## config.mk

```make
export PLATFORM = asap7
export DESIGN_NAME = spi_mem_ctrl
export DESIGN_NICKNAME = d
export VERILOG_FILES = /design/src/rtl/spi_mem_ctrl.sv
export SDC_FILE = /design/constraint.sdc
export NUM_CORES = 1
export LEC_CHECK = 0
export BUFFER_PORTS_ARGS = -buffer_cell BUFx2_ASAP7_75t_R
export CAP_MARGIN = 20
export CORE_MARGIN = 1.5
export CORE_UTILIZATION = 51
export CORNER = WC
export DETAILED_ROUTE_END_ITERATION = 12
export HOLD_SLACK_MARGIN = 6.0
export PLACE_DENSITY_LB_ADDON = 0.05
export SLEW_MARGIN = 20
export SYNTH_ARGS = -nofsm -noshare
export SYNTH_HDL_FRONTEND = slang
export SYNTH_SLANG_ARGS = --single-unit
export TNS_END_PERCENT = 5
```

## constraint.sdc

```tcl
# times in ps, capacitances in fF
create_clock -name clk -period 630 [get_ports clk]
set_input_delay 0 -clock clk [delete_from_list [all_inputs] [get_ports clk]]
set_output_delay 0 -clock clk [all_outputs]
set_load 0.5 [all_outputs]
```

## src/rtl/spi_mem_ctrl.sv

```systemverilog
// SPI mode-0 memory controller: issues a read (0x03) or write (0x02) command,
// an address and up to MAX_BYTES data bytes, then reports completion.
module spi_mem_ctrl #(
  parameter int ADDR_BITS = 24,
  parameter int MAX_BYTES = 4,
  parameter int CLK_DIV   = 1
) (
  input  logic                             clk,
  input  logic                             rst_n,
  input  logic                             start,
  input  logic                             is_write,
  input  logic [ADDR_BITS-1:0]             target_address,
  input  logic [$clog2(MAX_BYTES+1)-1:0]   num_bytes,
  input  logic [8*MAX_BYTES-1:0]           wdata,
  output logic [8*MAX_BYTES-1:0]           rdata,
  output logic                             busy,
  output logic                             done,
  output logic                             err,
  output logic                             sclk,
  output logic                             mosi,
  output logic                             cs,
  input  logic                             miso
);

  localparam int NBW = $clog2(MAX_BYTES+1);
  localparam int DW  = 8*MAX_BYTES;
  localparam int HDR = 8 + ADDR_BITS;
  localparam int TXW = HDR + DW;
  localparam int CW  = $clog2(TXW+1);
  localparam int VW  = (CLK_DIV > 1) ? $clog2(CLK_DIV) : 1;

  typedef enum logic [1:0] {IDLE, SHIFT, FINISH} state_t;

  state_t          state, state_nx;
  logic            bad, wr;
  logic [NBW-1:0]  nb;
  logic [TXW-1:0]  tx;
  logic [DW-1:0]   rx;
  logic [CW-1:0]   bit_cnt, last;
  logic [VW-1:0]   div_cnt;
  logic            accept, div_end, shift_end;

  // Whole frame left-aligned; data bytes are only driven for writes.
  function automatic logic [TXW-1:0] build_tx(input logic w,
                                              input logic [ADDR_BITS-1:0] a,
                                              input logic [DW-1:0] d);
    logic [TXW-1:0] t;
    t = '0;
    t[TXW-1 -: 8]         = w ? 8'h02 : 8'h03;
    t[TXW-9 -: ADDR_BITS] = a;
    if (w)
      for (int j = 0; j < MAX_BYTES; j++)
        t[DW-1-8*j -: 8] = d[8*j +: 8];
    return t;
  endfunction

  // rx holds the received stream with the first bit at position 8*n-1.
  function automatic logic [DW-1:0] order_bytes(input logic [DW-1:0] sr,
                                                input logic [NBW-1:0] n);
    logic [DW-1:0] o;
    o = '0;
    for (int j = 0; j < MAX_BYTES; j++)
      if (j < int'(n))
        o[8*j +: 8] = sr[8*(int'(n)-1-j) +: 8];
    return o;
  endfunction

  assign accept    = (state == IDLE) && start && !busy;
  assign div_end   = (div_cnt == VW'(CLK_DIV-1));
  assign shift_end = (state == SHIFT) && div_end && sclk && (bit_cnt == last);

  always_ff @(posedge clk or negedge rst_n) begin
    if (!rst_n) state <= IDLE;
    else        state <= state_nx;
  end

  // busy while in IDLE marks a request latched on the previous edge
  always_comb begin
    state_nx = state;
    case (state)
      IDLE:    if (busy) state_nx = bad ? FINISH : SHIFT;
      SHIFT:   if (shift_end) state_nx = FINISH;
      FINISH:  state_nx = IDLE;
      default: state_nx = IDLE;
    endcase
  end

  always_ff @(posedge clk or negedge rst_n) begin
    if (!rst_n) begin
      busy    <= 1'b0;
      done    <= 1'b0;
      err     <= 1'b0;
      cs      <= 1'b1;
      sclk    <= 1'b0;
      mosi    <= 1'b0;
      rdata   <= '0;
      bad     <= 1'b0;
      wr      <= 1'b0;
      nb      <= '0;
      tx      <= '0;
      rx      <= '0;
      bit_cnt <= '0;
      last    <= '0;
      div_cnt <= '0;
    end else begin
      done <= 1'b0;
      err  <= 1'b0;
      case (state)
        IDLE: begin
          if (accept) begin
            busy <= 1'b1;
            wr   <= is_write;
            nb   <= num_bytes;
            bad  <= (num_bytes == '0) || (num_bytes > NBW'(MAX_BYTES));
            tx   <= build_tx(is_write, target_address, wdata);
            rx   <= '0;
            last <= CW'(HDR-1) + CW'({num_bytes, 3'b000});
          end else if (busy && bad) begin
            done <= 1'b1;
            err  <= 1'b1;
          end else if (busy) begin
            cs      <= 1'b0;
            sclk    <= 1'b0;
            mosi    <= tx[TXW-1];
            bit_cnt <= '0;
            div_cnt <= '0;
          end
        end
        SHIFT: begin
          if (!div_end) begin
            div_cnt <= div_cnt + 1'b1;
          end else begin
            div_cnt <= '0;
            if (!sclk) begin
              sclk <= 1'b1;
              if (bit_cnt >= CW'(HDR)) rx <= {rx[DW-2:0], miso};
            end else if (bit_cnt == last) begin
              sclk <= 1'b0;
              cs   <= 1'b1;
              mosi <= 1'b0;
              done <= 1'b1;
              if (!wr) rdata <= order_bytes(rx, nb);
            end else begin
              sclk    <= 1'b0;
              tx      <= {tx[TXW-2:0], 1'b0};
              mosi    <= tx[TXW-2];
              bit_cnt <= bit_cnt + 1'b1;
            end
          end
        end
        FINISH:  busy <= 1'b0;
        default: ;
      endcase
    end
  end

endmodule

```

==> summary.md, run 1 <==
| Metric | Value |
|---|---|
| Status | finished, final reports clean |
| Fill cell count | 1436 |
| Hold Vio Cnt, Final | 0 |
| Max clock buf depth | 2 |
| Setup crit start | state[1]$_DFFE_PN0P_ |
| Total Wirelength | 2951 um |
| Register area | 58.00 um^2 |
| IO Pins | 102 |
| Core Util, Final | 64.48% |
| Drt first pass iters | 4 |
| Setup Fix Bufs, Post-CTS | 0 |
| M2 wire length | 1125 um |
| Nets | 1415 |
| Clk root buf | BUFx4 |
| Internal power | 898.0 uW |
| WP data required | 720 ps |
| Post-route ant nets | 0 |
| Logic pwr share | 58.5% |
| TritonCTS Buffers | 17 |
| Synth-to-layout area growth | 25.09% |
| FF+latch count, synth | 153 |
| Total GRT Usage | 9.705% |
| Gr ovfl total | 0 |
| Cell chain of the critical path | BUFx3, AND4x1, BUFx3, INVx1, AOI21x1, BUFx2 |
| M3 wire length | 1476 um |
| Final period utilization | 89.87% |
| Hold_buf cts | 198 |
| P per Cell Area | 9308 mW/mm^2 |
| Crit Path Class | flop to flop |
| CTS Sinks | 153 |
| WL/cell | 1.993 um |
| Vias | 10520 |
| Share of layout cells above drive strength 1 | 41.16% |
| First-pass GRT wire length | 4731 um |
| Netlist cell types | 30 |
| Arrival @ worst endpoint | 657 ps |
| Hpwl dp | 1920 um |
| R2R Path Start | state[1]$_DFFE_PN0P_ |
| Die X | 19.07 um |
| Crit path time final | 566.2 ps |
| Fin worst setup slack | 63.81 ps |
| Area occupied by multi-input gates | 61.19 um^2 |
| Critical Path Sink Type | flop |
| Asr flop ratio synth | 100.0% |
| CP startpoint kind | flop |
| DRC viols | 0 |
| RD Place Congestion | 0.5724 |
| Most common cell after layout, fill and taps aside | BUFx2 |
| Seq pwr share | 28.2% |
| N_diodes | 0 |
| Rows | 59 |
| WHS | 10.55 ps |
| RSZ-0062 raised after global routing | no |
| DIE HEIGHT | 19.07 um |
| Pin count of the biggest net entering global routing | 91 |
| IR drop worst, VDD | 0.005235 V |
| Critical hold path startpoint | wdata[5] |
| Avg Inst Size Synth | 0.1413 um^2 |
| Place WS | 85.55 ps |
| H-tree depth | 4 |
| Highest routed layer | M5 |
| Port Buffer Count | 101 |
| Setup TNS | 0 ps |
| Synth Warn # | 2 |
| Bufs and invs on worst path | 4 |
| Synthesized cell area | 131.7 um^2 |
| Sw Share | 41.33% |
| Main synth FF type | DFFASRHQNx1 |
| Max Fanout on Critical Path | 52 |
| Final Max Tran Viols | 0 |
| Initial DRC Count | 278 |
| CTS tree | done |
| Min-delay worst type | input pin to flop |
| Skew-Pair Late Insertion Delay | 125 ps |
| Largest stage delay, worst path | 107 ps |
| Rel. slew slack | 36.62% |
| Most frequent cells in the layout | BUFx2 (318), DFFASRHQNx1 (153), TIEHIx1 (153) |
| Leak pwr | 1.722 uW |
| Sw power | 633.7 uW |
| Setup Skew | 8.655 ps |
| Drt via density | 7.103 |
| Vias in the first global route | 9540 |
| Std-Cell Core Area | 255.5 um^2 |
| Worst Tran Pin Value | 202.8 ps |
| Kind of cell adding the most delay to the critical path | buffers and inverters |
| Worst-path clk slew | 26 ps |
| Synth Instances | 932 |
| Clock share of power | 13.2% |
| Die area | 363.6 um^2 |
| M4 routed WL | 266 um |
| Max cap viols | 0 |
| Maximum clock frequency | 1766 MHz |
| Slowest library cell on the worst path | BUFx3 |
| Final setup violation count | 0 |
| Crit-path most repeated cell | BUFx3 |
| Initial Util | 51.55% |
| Register area share after synthesis | 44.04% |
## path summary, 6_finish.rpt
check / cells after the start / slack, ps / endpoint
max: 6 / 64 / last[6]$_DFFE_PN0P_
min: 7 / 11 / tx[29]$_DFFE_PN0P_
max reg2reg: 6 / 64 / last[6]$_DFFE_PN0P_
min reg2reg: 1 / 81 / tx[45]$_DFFE_PN0P_
max in group asynchronous: 6 / 463 / cs$_DFFE_PN1P_
min in group asynchronous: 6 / 27 / nb[2]$_DFFE_PN0P_
## layer usage
metal,track usage (%),up-vias
M1,-,3953
M2,23.24,5892
M3,19.33,604
M4,2.605,70
M5,2.308,0
M6,0,0
M7,0,-
## cells in the mapped netlist, types with 3 or more instances
library cell | number | area (um^2)
OR2x2 | 12 | 1.050
OA211x2 | 81 | 9.448
OA21x2 | 55 | 5.613
OAI21x1 | 34 | 3.966
DFFASRHQNx1 | 153 | 58.00
BUFx2 | 68 | 4.957
BUFx12f | 4 | 1.050
BUFx3 | 7 | 0.6124
AO221x1 | 12 | 1.750
AO21x1 | 69 | 6.036
AND2x2 | 32 | 2.799
XOR2x2 | 4 | 0.6415
OR4x1 | 8 | 0.8165
AOI22x1 | 31 | 4.520
AND4x1 | 8 | 0.8165
NAND2x1 | 18 | 1.575
OA22x2 | 7 | 1.021
OR3x1 | 55 | 4.811
XNOR2x2 | 3 | 0.4811
AOI21x1 | 91 | 10.61
AND3x1 | 42 | 3.674
BUFx4f | 6 | 0.6998
INVx1 | 118 | 5.161
NOR2x1 | 6 | 0.5249
## worst reg2reg max path, stage by stage (launching register included)
cell,delay [ps]
DFFASRHQNx1,89
BUFx3,78
AND4x1,98
BUFx3,107
INVx1,98
AOI21x1,29
BUFx2,32
## state kept, by name, indices dropped and copies added, names as in the netlist, 2 cells and up
signal / count
rx: 32
nb: 3
tx: 64
state: 2
bit_cnt: 7
rdata: 32
last: 5
## logic make-up after synthesis
family,share of synthesized area [%]
AO/OA/AOI/OAI,32.98
buffers and inverters,9.476
AND/OR/NAND/NOR,12.62
flip-flops,44.04
XOR/XNOR,0.8524
other,0.03321
## cell type report
| cell class | instances | share of cell area (%) |
|---|---|---|
| sequential | 153 | 35.21 |
| clock buffer | 23 | 2.593 |
| multi-input combinational | 575 | 37.14 |
| timing repair buffer | 333 | 15.19 |
| tie | 153 | 4.062 |
| clock inverter | 8 | 0.5664 |
| inverter | 118 | 3.151 |
| tap | 118 | 2.089 |
## power groups by stage
stage | logic, uW | clock network [uW] | registers (uW)
floorplan | 780 | 0 | 419
global placement | 825 | 0 | 437
detailed placement | 831 | 0 | 436
CTS | 893 | 206 | 433
global route | 943 | 213 | 440
finish | 898 | 203 | 433
## per-stage QoR
stage | cell area (um^2) | total power (uW) | std cells
detailed placement | 144.4 | 1268 | 1245
floorplan | 138.4 | 1199 | 1084
finish | 164.7 | 1533 | 1481
global route | 164.7 | 1595 | 1481
CTS | 164.1 | 1532 | 1474
global placement | 144.4 | 1262 | 1245
No activity file was read; power rests on OpenSTA's default activity.
==> run 2, diff against run 1 <==
--- a/config.mk
+++ b/config.mk
@@ -5,7 +5,7 @@
 export SDC_FILE = /design/constraint.sdc
 export NUM_CORES = 1
 export LEC_CHECK = 0
-export BUFFER_PORTS_ARGS = -buffer_cell BUFx2_ASAP7_75t_R
+export BUFFER_PORTS_ARGS = -buffer_cell BUFx4_ASAP7_75t_R
 export CAP_MARGIN = 20
 export CORE_MARGIN = 1.5
 export CORE_UTILIZATION = 51
==> run 2 against run 1 <==
  * Design area is 1.0% higher
  * Clock power is 3% higher
  * Register-to-register slack better by 4 ps
  * Critical path depth is 1 higher
  * Largest cell class unchanged
  * Largest power group unchanged
==> summary.md, run 2 (synthesis results as in run 1) <==
| Metric | Value |
|---|---|
| Clk root buf | BUFx4 |
| Crit-path most repeated cell | BUFx2 |
| DP Cell Count | 1248 |
| Final setup violation count | 0 |
| Skew-Pair Late Insertion Delay | 128 ps |
| Bufs and invs on worst path | 3 |
| Largest stage delay, worst path | 130 ps |
| Drt via density | 7.139 |
| Initial Util | 51.55% |
| Critical Path Sink Type | flop |
| IR drop worst, VDD | 0.005147 V |
| Largest Register | tx |
| N_diodes | 0 |
| Crit path time final | 562.6 ps |
| Worst Tran Pin Value | 234.9 ps |
| Maximum clock frequency | 1778 MHz |
| Fill cell count | 1384 |
| RSZ-0062 raised after global routing | no |
| Total Wirelength | 2992 um |
| Gr ovfl total | 0 |
| DRC viols | 0 |
| Vias in the first global route | 9627 |
| Leak pwr | 1.819 uW |
| Pin count of the biggest net entering global routing | 85 |
| Port Buffer Count | 101 |
| Most common cell after layout, fill and taps aside | BUFx2 |
| First-pass GRT wire length | 4845 um |
| H-tree depth | 4 |
| Hpwl dp | 1937 um |
| M2 wire length | 1132 um |
| Setup TNS | 0 ps |
| Rel. slew slack | 26.59% |
| WL/cell | 2.056 um |
| P per Cell Area | 9326 mW/mm^2 |
| Status | finished, final reports clean |
| Max Fanout on Critical Path | 14 |
| M3 usage | 20.01% |
| Cell chain of the critical path | INVx1, OA21x2, BUFx2, AOI22x1, BUFx2, OA211x2, AOI21x1 |
| Leading registers by flop count | tx: 64 flops, rdata: 32 flops, rx: 32 flops |
| Worst-path clk slew | 27 ps |
| Rows | 59 |
| Min-delay worst type | input pin to flop |
| Area occupied by multi-input gates | 61.19 um^2 |
| Grt peak-use layer | M2 |
| M3 wire length | 1509 um |
| CTS Sinks | 153 |
| Max clock buf depth | 2 |
| Finished Layout Cells | 1455 |
| Most frequent cells in the layout | BUFx2 (193), DFFASRHQNx1 (153), TIEHIx1 (153) |
| Final period utilization | 89.30% |
| Nets | 1388 |
| Drt first pass iters | 4 |
| Die area | 363.6 um^2 |
| M4 routed WL | 270 um |
| Synth-to-layout area growth | 26.36% |
| RD Place Congestion | 0.5887 |
| Arrival @ worst endpoint | 652 ps |
| WP data required | 720 ps |
| Max reg flops | 64 |
| Max cap viols | 0 |
| Std-Cell Core Area | 255.5 um^2 |
| M4 usage | 2.584% |
| Vias | 10390 |
| Initial DRC Count | 355 |
| Final Max Tran Viols | 0 |
| DIE HEIGHT | 19.07 um |
| Slowest library cell on the worst path | DFFASRHQNx1 |
| Share of layout cells above drive strength 1 | 40.01% |
| Post-route ant nets | 0 |
| Register area | 58.00 um^2 |
| TritonCTS Buffers | 17 |
| Die X | 19.07 um |
| CTS tree | done |
| Crit Path Class | flop to flop |
| Global-route track usage on M2 | 24.06% |
| Kind of cell adding the most delay to the critical path | compound AO/OA/AOI/OAI gates |
| Setup Skew | 10.95 ps |
| CP startpoint kind | flop |
| Total GRT Usage | 9.999% |
| Hold Vio Cnt, Final | 0 |
| IO Pins | 102 |
==> run 2: worst paths after layout <==
kind                                 startpoint              endpoint  slack (ps)  depth (start not counted)
hold reg to reg              tx[42]$_DFFE_PN0P_    tx[42]$_DFFE_PN0P_          82                          1
max in group asynchronous                 rst_n        cs$_DFFE_PN1P_         450                          8
setup reg to reg           state[1]$_DFFE_PN0P_    tx[30]$_DFFE_PN0P_          67                          7
setup / recovery           state[1]$_DFFE_PN0P_    tx[30]$_DFFE_PN0P_          67                          7
hold / removal                         is_write     tx[0]$_DFFE_PN0P_          13                          6
min in group asynchronous                 rst_n  rdata[0]$_DFFE_PN0P_          25                          6
==> run 2: what timing repair did <==
action	in CTS	in global routing
endpoints found under the setup margin	0	0
hold buffers	174	0
setup buffers	0	0
hold endpoints to repair	151	0
==> run 2: final cells by class <==
type | count | share of cell area [%]
repair buffers | 306 | 15.79
flip-flops and latches | 153 | 34.85
tie cells | 153 | 4.021
clock inverters | 10 | 0.8411
clock buffers | 22 | 2.541
inverters | 118 | 3.119
well taps | 118 | 2.068
multi-input cells | 575 | 36.77
==> run 2: worst min-delay path: stages <==
cell and delay [ps]:
BUFx2 23, BUFx4 39, AND4x1 24, BUFx2 26
AO21x1 26, BUFx2 27
==> run 2: metrics by stage <==
stage                     total power, uW  utilization (%)  worst slack [ps]  area [um^2]  hold WS (ps)
final                                1552            65.14             67.41        166.4         13.25
after global placement               1276            57.66             93.88        147.3         39.11
after detailed placement             1280            57.76             101.8        147.6         38.33
after floorplan                      1199                -             170.5        138.4        -42.84
after CTS                            1546            64.97             78.17        166.0         10.38
after global routing                 1611            65.14             52.17        166.4         8.136
==> run 2: where the power goes <==
group	switching (uW)	total [uW]	internal, uW
combinational	455	906	449
sequential	89.9	435	345
clock	94.6	210	116
total	640	1550	910
==> run 2: metal layers <==
metal	share of wire [%]	vias to the layer above
M3	50	584
M7	0	-
M5	2.6	2
M2	38	5830
M1	-	3900
M4	9.0	71
M6	0	0
==> run 3, diff against run 2 <==
--- a/config.mk
+++ b/config.mk
@@ -7,9 +7,12 @@
 export LEC_CHECK = 0
 export BUFFER_PORTS_ARGS = -buffer_cell BUFx4_ASAP7_75t_R
 export CAP_MARGIN = 20
+export CELL_PAD_IN_SITES_DETAIL_PLACEMENT = 1
+export CELL_PAD_IN_SITES_GLOBAL_PLACEMENT = 1
 export CORE_MARGIN = 1.5
-export CORE_UTILIZATION = 51
+export CORE_UTILIZATION = 49
 export CORNER = WC
+export CTS_CLUSTER_DIAMETER = 15
 export DETAILED_ROUTE_END_ITERATION = 12
 export HOLD_SLACK_MARGIN = 6.0
 export PLACE_DENSITY_LB_ADDON = 0.05
==> run 3 against run 2 <==
  * Design area decreased by 0.73%
  * Setup slack got worse by 17 ps
  * Global-route usage increased by 0.39 points
  * Maximum frequency decreased by 2.9%
  * Clock skew decreased by 1.1 ps
  * Sequential power about the same
  * Critical endpoint is now last[6]$_DFFE_PN0P_
  * Largest cell class unchanged
==> summary.md, run 3 (synthesis results as in run 1) <==
| Metric | Value |
|---|---|
| Sw Share | 41.56% |
| WL/cell | 2.252 um |
| Arrival @ worst endpoint | 671 ps |
| Logic pwr share | 59.2% |
| Total GRT Usage | 10.39% |
| Crit-path most repeated cell | BUFx3 |
| RSZ-0062 raised after global routing | no |
| CTS Sinks | 153 |
| Maximum clock frequency | 1726 MHz |
| Final period utilization | 91.94% |
| TritonCTS Buffers | 17 |
| DRC viols | 0 |
| Final Max Tran Viols | 0 |
| Port Buffer Count | 101 |
| Share of layout cells above drive strength 1 | 39.88% |
| P per Cell Area | 9337 mW/mm^2 |
| Critical Path Sink Type | flop |
| Status | finished, final reports clean |
| Total Wirelength | 3274 um |
| Leading registers by flop count | tx: 64 flops, rdata: 32 flops, rx: 32 flops |
| Worst-path clk slew | 27 ps |
| Most common cell after layout, fill and taps aside | BUFx2 |
| CP startpoint kind | flop |
| Synth-to-layout area growth | 25.44% |
| Setup TNS | 0 ps |
| WHS | 14.18 ps |
| Initial Util | 49.69% |
| Drt via density | 7.373 |
| Skew-Pair Late Insertion Delay | 127 ps |
| Rows | 60 |
| Vias in the first global route | 9919 |
| Std-Cell Core Area | 265.1 um^2 |
| Register area | 58.00 um^2 |
| Slowest library cell on the worst path | DFFASRHQNx1 |
| Post-route ant nets | 0 |
| Cell chain of the critical path | BUFx3, AND4x1, BUFx3, INVx1, AOI21x1, BUFx2 |
| Hold Vio Cnt, Final | 0 |
| Worst Tran Pin Value | 249.8 ps |
| Max clock buf depth | 2 |
| Internal power | 899.7 uW |
| Seq pwr share | 28.2% |
| Drt first pass iters | 4 |
| First-pass GRT wire length | 5239 um |
| Final setup violation count | 0 |
| DIE HEIGHT | 19.39 um |
| Max Fanout on Critical Path | 52 |
| Max cap viols | 0 |
| WP data required | 721 ps |
| Gr ovfl total | 0 |
| Rel. slew slack | 21.94% |
| Nets | 1386 |
| Area occupied by multi-input gates | 61.19 um^2 |
| IO Pins | 102 |
| Clk root buf | BUFx4 |
| Vias | 10720 |
| Fill cell count | 2007 |
| Setup Skew | 9.848 ps |
| Initial DRC Count | 293 |
| Max reg flops | 64 |
| Most frequent cells in the layout | BUFx2 (192), DFFASRHQNx1 (153), TIEHIx1 (153) |
| Pin count of the biggest net entering global routing | 85 |
| Leak pwr | 1.792 uW |
| Die X | 19.39 um |
| DP Cell Count | 1248 |
| Die area | 376.1 um^2 |
| Clock share of power | 12.7% |
| Largest Register | tx |
| Finished Layout Cells | 1454 |
| Hpwl dp | 2049 um |
| Sw power | 641.0 uW |
| N_diodes | 0 |
| IR drop worst, VDD | 0.005037 V |
| Crit path time final | 579.2 ps |
| H-tree depth | 4 |
| RD Place Congestion | 0.5635 |
| Min-delay worst type | input pin to flop |
| Largest stage delay, worst path | 107 ps |
| Crit Path Class | flop to flop |
| CTS tree | done |
## run 3: cell types whose count changed in the layout (fill, tap and decap cells not counted), sizes merged
cell / previous run / this run
BUF: 328 / 326
CKINVDC: 2 / 1
## run 3: path summary, 6_finish.rpt
kind / startpoint / endpoint / slack (ps) / depth (start not counted)
max in group asynchronous: rst_n / cs$_DFFE_PN1P_ / 444 / 6
worst max register to register: state[1]$_DFFE_PN0P_ / last[6]$_DFFE_PN0P_ / 51 / 6
worst min-delay path: is_write / tx[0]$_DFFE_PN0P_ / 14 / 6
worst min register to register: tx[38]$_DFFE_PN0P_ / tx[38]$_DFFE_PN0P_ / 82 / 1
worst max-delay path: state[1]$_DFFE_PN0P_ / last[6]$_DFFE_PN0P_ / 51 / 6
min in group asynchronous: rst_n / tx[18]$_DFFE_PN0P_ / 22 / 6
## run 3: area by class of cell
class / count / area share, %
Sequential cell: 153 / 35.11
Clock inverter: 9 / 0.6178
Tap cell: 120 / 2.118
Timing Repair Buffer: 304 / 15.54
Multi-Input combinational cell: 575 / 37.04
Clock buffer: 22 / 2.383
Tie cell: 153 / 4.051
Inverter: 118 / 3.142
## run 3: repair_timing
item,4_1_cts,5_1_grt
setup buffers,0,0
hold buffers,173,0
hold endpoints to repair,151,0
setup endpoints to repair,0,0
## run 3: per-layer routing
layer	track usage [%]	wire length, um	vias to the layer above	share of wire (%)
M7	0	0	-	0
M6	0	0	0	0
M5	2.024	71	0	2.2
M4	2.566	259	69	7.9
M3	21.87	1740	593	53
M2	24.05	1203	6163	37
M1	-	-	3895	-
## run 3: power groups by stage
stage | clock network [uW] | registers, uW | logic, uW
3_5_place_dp | 0 | 438 | 846
3_3_place_gp | 0 | 438 | 837
5_1_grt | 204 | 441 | 958
2_1_floorplan | 0 | 419 | 780
4_1_cts | 197 | 434 | 904
6_report | 195 | 435 | 912
## run 3: worst max-delay path: cells and delay by family, from the launching register on
| family | cells | cell delay [ps] |
|---|---|---|
| buffers and inverters | 4 | 298 |
| DFF | 1 | 107 |
| and+or+nand+nor | 1 | 88 |
| AOI/OAI and AO/OA | 1 | 28 |
## run 3: through the flow
step | power (uW) | setup WS, ps | cell area (um^2) | utilization, %
2_1_floorplan | 1199 | 170.5 | 138.4 | -
3_3_place_gp | 1274 | 99.43 | 147.3 | 55.58
3_5_place_dp | 1284 | 93.05 | 147.3 | 55.58
4_1_cts | 1535 | 64.46 | 165.0 | 62.25
5_1_grt | 1603 | 40.56 | 165.2 | 62.33
6_report | 1542 | 50.78 | 165.2 | 62.33
